[src/rtl/fft_addr_gen.sv]
// Radix-2 DIT butterfly address sequencer for an in-place FFT.
// Walks every butterfly of every stage of a runtime-selected N-point FFT and
// presents the two operand addresses plus the twiddle (k, n) pair for each one.
//
// Ports:
//   clk, rst              clock, synchronous active-high reset
//   start, n_points       frame request and FFT size (sampled only in IDLE)
//   out_ready             downstream accepts the presented butterfly
//   busy                  frame in progress (RUN or GAP)
//   out_valid             butterfly fields below are valid
//   addr_a, addr_b        top / bottom operand addresses
//   tw_k, tw_n            twiddle ROM index and size
//   stage, stage_last     current stage, last butterfly of the stage
//   done, err             one-cycle pulses: frame complete / illegal n_points
module fft_addr_gen #(
    parameter int unsigned MAX_N       = 32,
    parameter int unsigned ADDR_WIDTH  = $clog2(MAX_N),
    parameter int unsigned STAGE_GAP   = 4,
    localparam int unsigned STAGE_WIDTH = $clog2(ADDR_WIDTH + 1)
) (
    input  logic                   clk,
    input  logic                   rst,
    input  logic                   start,
    input  logic [ADDR_WIDTH:0]    n_points,
    input  logic                   out_ready,
    output logic                   busy,
    output logic                   out_valid,
    output logic [ADDR_WIDTH-1:0]  addr_a,
    output logic [ADDR_WIDTH-1:0]  addr_b,
    output logic [ADDR_WIDTH-1:0]  tw_k,
    output logic [ADDR_WIDTH:0]    tw_n,
    output logic [STAGE_WIDTH-1:0] stage,
    output logic                   stage_last,
    output logic                   done,
    output logic                   err
);

    localparam int unsigned NW         = ADDR_WIDTH + 1;
    localparam int unsigned GAP_WIDTH  = (STAGE_GAP > 1) ? $clog2(STAGE_GAP) : 1;
    localparam int unsigned GAP_LAST_I = (STAGE_GAP > 0) ? STAGE_GAP - 1 : 0;

    typedef enum logic [1:0] {S_IDLE, S_RUN, S_GAP, S_DONE} state_t;

    state_t                 state;
    logic [ADDR_WIDTH-1:0]  b_idx;
    logic [ADDR_WIDTH-1:0]  b_last;
    logic [STAGE_WIDTH-1:0] s_last;
    logic [GAP_WIDTH-1:0]   gap_cnt;

    logic                   n_legal;
    logic [STAGE_WIDTH-1:0] n_log;
    logic [ADDR_WIDTH-1:0]  start_b_last;

    logic [STAGE_WIDTH-1:0] sel_s;
    logic [ADDR_WIDTH-1:0]  sel_b;
    logic [ADDR_WIDTH-1:0]  sel_b_last;
    logic [ADDR_WIDTH-1:0]  half_mask;
    logic [ADDR_WIDTH-1:0]  pres_a;
    logic [ADDR_WIDTH-1:0]  pres_b;
    logic [ADDR_WIDTH-1:0]  pres_k;
    logic [ADDR_WIDTH:0]    pres_n;
    logic                   pres_last;

    // Size decode: legality and log2 of a power-of-two n_points
    always_comb begin
        n_log = '0;
        for (int i = 0; i <= int'(ADDR_WIDTH); i++) begin
            if (n_points[i]) n_log = STAGE_WIDTH'(i);
        end
        n_legal = (n_points >= NW'(2)) && (n_points <= NW'(MAX_N)) &&
                  ((n_points & (n_points - NW'(1))) == '0);
        start_b_last = ADDR_WIDTH'((n_points >> 1) - NW'(1));
    end

    // Butterfly that would be presented next, and its address/twiddle fields
    always_comb begin
        sel_s      = stage;
        sel_b      = b_idx + ADDR_WIDTH'(1);
        sel_b_last = b_last;
        case (state)
            S_IDLE: begin
                sel_s      = '0;
                sel_b      = '0;
                sel_b_last = start_b_last;
            end
            S_RUN: begin
                if (stage_last) begin
                    sel_s = stage + STAGE_WIDTH'(1);
                    sel_b = '0;
                end
            end
            S_GAP: begin
                sel_s = stage + STAGE_WIDTH'(1);
                sel_b = '0;
            end
            default: ;
        endcase
        // Low s bits of b are j; the remaining bits are the group index,
        // which lands one place higher because groups are 2*half apart.
        half_mask = (ADDR_WIDTH'(1) << sel_s) - ADDR_WIDTH'(1);
        pres_a    = ((sel_b & ~half_mask) << 1) | (sel_b & half_mask);
        pres_b    = pres_a | (half_mask + ADDR_WIDTH'(1));
        pres_k    = sel_b & half_mask;
        pres_n    = NW'(2) << sel_s;
        pres_last = (sel_b == sel_b_last);
    end

    // Control FSM with registered outputs
    always_ff @(posedge clk) begin
        if (rst) begin
            state      <= S_IDLE;
            b_idx      <= '0;
            b_last     <= '0;
            s_last     <= '0;
            gap_cnt    <= '0;
            busy       <= 1'b0;
            out_valid  <= 1'b0;
            addr_a     <= '0;
            addr_b     <= '0;
            tw_k       <= '0;
            tw_n       <= '0;
            stage      <= '0;
            stage_last <= 1'b0;
            done       <= 1'b0;
            err        <= 1'b0;
        end else begin
            done <= 1'b0;
            err  <= 1'b0;
            case (state)
                S_IDLE: begin
                    if (start) begin
                        if (n_legal) begin
                            b_last     <= start_b_last;
                            s_last     <= n_log - STAGE_WIDTH'(1);
                            stage      <= sel_s;
                            b_idx      <= sel_b;
                            addr_a     <= pres_a;
                            addr_b     <= pres_b;
                            tw_k       <= pres_k;
                            tw_n       <= pres_n;
                            stage_last <= pres_last;
                            out_valid  <= 1'b1;
                            busy       <= 1'b1;
                            state      <= S_RUN;
                        end else begin
                            err <= 1'b1;
                        end
                    end
                end
                S_RUN: begin
                    if (out_ready) begin
                        if (stage_last && (stage == s_last)) begin
                            out_valid <= 1'b0;
                            busy      <= 1'b0;
                            done      <= 1'b1;
                            state     <= S_DONE;
                        end else if (stage_last && (STAGE_GAP != 0)) begin
                            out_valid <= 1'b0;
                            gap_cnt   <= '0;
                            state     <= S_GAP;
                        end else begin
                            stage      <= sel_s;
                            b_idx      <= sel_b;
                            addr_a     <= pres_a;
                            addr_b     <= pres_b;
                            tw_k       <= pres_k;
                            tw_n       <= pres_n;
                            stage_last <= pres_last;
                        end
                    end
                end
                S_GAP: begin
                    if (gap_cnt == GAP_WIDTH'(GAP_LAST_I)) begin
                        stage      <= sel_s;
                        b_idx      <= sel_b;
                        addr_a     <= pres_a;
                        addr_b     <= pres_b;
                        tw_k       <= pres_k;
                        tw_n       <= pres_n;
                        stage_last <= pres_last;
                        out_valid  <= 1'b1;
                        state      <= S_RUN;
                    end else begin
                        gap_cnt <= gap_cnt + GAP_WIDTH'(1);
                    end
                end
                S_DONE: state <= S_IDLE;
                default: state <= S_IDLE;
            endcase
        end
    end

endmodule
[config.mk]
export PLATFORM = ihp-sg13g2
export DESIGN_NAME = fft_addr_gen
export DESIGN_NICKNAME = d
export VERILOG_FILES = /design/src/rtl/fft_addr_gen.sv
export SDC_FILE = /design/constraint.sdc
export NUM_CORES = 1
export LEC_CHECK = 0
export BUFFER_PORTS_ARGS = -buffer_cell sg13g2_buf_1
export CAP_MARGIN = 20
export CORE_MARGIN = 20
export CORE_UTILIZATION = 40
export CTS_CLUSTER_DIAMETER = 50
export CTS_CLUSTER_SIZE = 4
export DETAILED_ROUTE_END_ITERATION = 16
export HOLD_SLACK_MARGIN = 0.05
export SYNTH_ARGS = -nofsm -noshare
export SYNTH_HDL_FRONTEND = slang
export SYNTH_SLANG_ARGS = --single-unit
export TNS_END_PERCENT = 20
[constraint.sdc]
create_clock -name clk -period 1.45 [get_ports clk]
set_input_delay 0.0725 -clock clk [delete_from_list [all_inputs] [get_ports clk]]
set_output_delay 0.0725 -clock clk [all_outputs]
set_load 0.02 [all_outputs]
==> flow_summary.json <==
{
  "outcome": "finished, final reports clean",
  "hold_class": "primary input to flip-flop",
  "final_util": 0.5006,
  "place_congestion": 0.4605,
  "timing.hold.ws_ps": 82.81,
  "overflow": 0,
  "tightestPinTransition_ps": 250.4,
  "routed_wl_mm": 9.960,
  "wl_metal4_um": 300,
  "hpwl_mm": 8.164,
  "post-route-period-util": 0.9275,
  "postCtsHoldBufs": 0,
  "diodes": 0,
  "metal2Wirelength_mm": 5.198,
  "fin_crit_ps": 1345,
  "area_growth_pct": 19.09,
  "p_leak_nw": 374.2,
  "synth_warnings": 1,
  "cts.sinks": 44,
  "synth_area_sq_um": 4933,
  "io_pins": 39,
  "yosys_most_used_dff": "dfrbpq_1",
  "yosys-top-cells-area": "dfrbpq_1 (44%), a21oi_1 (7.9%), nand2_1 (5.7%), nor2_1 (4.9%), nor3_1 (3.7%)",
  "worstSetupStartpointType": "flip-flop",
  "grt_pass1_vias": 2698,
  "cts_root_buf": "buf_4",
  "finalHoldViolations": 0,
  "rsz0062_at_grt": "false",
  "netlist_instances": 339,
  "fin_total_pwr_mw": 2.378,
  "cts_buffer_depth": 2,
  "maxCapViolations": 0,
  "slew_headroom": 0.9001,
  "drt_pass1_iterations": 4,
  "crit_buf_inv": 2,
  "ant_nets": 0,
  "die_h_um": 151.1,
  "num_rows": 28,
  "core-area_sq_um": 11740,
  "crit_slowest_cell": "a221oi_1",
  "path_max_fanout": 6,
  "preCtsSetupSlack_ps": 76.02,
  "vias": 2570,
  "finalWorstSetupSlack_ps": 105.1,
  "cts_buffers": 9,
  "port_buffers": 37,
  "drc": 0,
  "tapCellCount": 0,
  "antenna_found_initial": 0,
  "syn_area_per_cell_sq_um": 14.55,
  "final_layout_size_suffix_gt1_frac": 0.05275,
  "grt_pass1_wl_mm": 15.93,
  "die_area_sq_um": 22820,
  "groute.usage.overall": 0.06187,
  "setup_viol": 0,
  "synth.most_common_cell": "dfrbpq_1",
  "wl_metal3_mm": 4.457,
  "synth_seq_cells": 44,
  "drv_fanout": 0,
  "tns_ps": 0,
  "synth_common_cells": "dfrbpq_1 (44), a21oi_1 (43), nand2_1 (39)",
  "powerDensity_nw_per_um2": 404.7,
  "drv_slew": 0,
  "synthDistinctLibCells": 34,
  "ir_drop_v": 0.004856,
  "clk_pin_slew_ps": 50,
  "synth_top_cell_area_share": 0.4369,
  "grt_start_max_net_pins": 9,
  "worst_clock_skew_ps": 6.558,
  "drt_iter0_drc": 117,
  "post_drt_wl_per_cell_um": 21.89,
  "fmax_mhz": 743.6,
  "n_fill_cell": 747,
  "initial_core_util": 0.4204,
  "cts_tree": "built",
  "slowest_delay_ps": 210,
  "crit_family": "compound AO/OA/AOI/OAI gates",
  "criticalPathCategory": "flip-flop to flip-flop",
  "cts.htree.levels": 3,
  "crit_required_ps": 1570,
  "yosysTopAreaCell": "dfrbpq_1",
  "die_w_um": 151.1,
  "arrival_ps": 1470,
  "crit_chain": "nor2b_2 > buf_1 > a221oi_1 > buf_1 > o21ai_1 > a21oi_1 > a221oi_1 > a21o_1",
  "vias_per_cell": 5.648,
  "final_net_count": 463,
  "insertion_delay_ps": 230,
  "yosysSeqAreaShare": 0.4369,
  "endpoint_kind": "flip-flop"
}
power by group:
group | switching [mW] | total [mW] | internal [mW]
Sequential | 0.00731 | 1.67 | 1.66
Clock | 0.285 | 0.522 | 0.237
Combinational | 0.118 | 0.184 | 0.0653
cells by family (layout without fill, tap and decap cells):
family | Yosys count | count (layout) | synth area share
xor+xnor | 17 | 17 | 0.05002
compound gates | 79 | 79 | 0.1607
flops | 44 | 44 | 0.4369
other cells | 2 | 45 | 0.002942
buf+inv | 42 | 115 | 0.06620
simple gates | 151 | 151 | 0.2685
mux | 4 | 4 | 0.01471
what timing repair did:
action	in CTS	in global routing
setup endpoints to repair	0	12
gates resized for setup	0	7
setup buffers	0	0
worst register-to-register path: stages, from the launching register on:
cell and delay (ps):
dfrbpq_1 190, nor2b_2 150, buf_1 140, a221oi_1 120, buf_1 150, o21ai_1 60, a21oi_1 80, a221oi_1 210
a21o_1 160
final timing paths:
| path | start | cells after the start | end | slack [ps] |
|---|---|---|---|---|
| min | start | 3 | err | 80 |
| min reg2reg | b_last[4] | 2 | b_last[4] | 280 |
| max reg2reg | stage_last | 8 | addr_a[4] | 110 |
| max | stage_last | 8 | addr_a[4] | 110 |
layout by cell type, fill, tap and decap left out, types with 4 or more instances in the layout:
master and n:
nand4_1 8, mux2_1 4, buf_4 9, nand2_1 38
tiehi 44, buf_1 80, nor2b_1 6, inv_1 20
nor3_1 19, nand3_1 8, xnor2_1 10, a21o_1 9
o21ai_1 17, a21oi_1 43, and2_1 7, nor2_1 31
a221oi_1 6, dfrbpq_1 44, nand3b_1 6, nand2b_1 6
xor2_1 7
registers in the layout (all words and copies together), names as in the netlist:
| signal | flops |
|---|---|
| s_last | 3 |
| err | 1 |
| addr_a | 5 |
| addr_b | 5 |
| tw_n | 5 |
| tw_k | 4 |
| b_idx | 5 |
| done | 1 |
| stage_last | 1 |
| b_last | 5 |
| out_valid | 1 |
| state | 2 |
| stage | 3 |
| gap_cnt | 2 |
| busy | 1 |
layer usage:
metal / track usage / part of all wire / vias up
Metal5: 0 / 0.00030 / -
Metal4: 0 / 0.030 / 2
Metal2: 0.1519 / 0.52 / 1148
Metal3: 0.1012 / 0.45 / 46
Metal1: - / - / 1374
through the flow:
| stage | cells | cell area (sq um) |
|---|---|---|
| final | 455 | 5875 |
| after global routing | 455 | 5875 |
| after floorplan | 382 | 5245 |
| after CTS | 455 | 5844 |
| after global placement | 442 | 5692 |
| after detailed placement | 442 | 5692 |
cell type report:
cell class	instances	area [sq um]	area share
Sequential cell	44	2156	0.3669
Multi-Input combinational cell	251	2466	0.4197
Clock inverter	4	21.77	0.003706
Timing Repair Buffer	85	669.5	0.1140
Tie cell	45	326.6	0.05559
Inverter	17	105.2	0.01791
Clock buffer	9	130.6	0.02224
Note: power is estimated with default switching activity, not from simulation.
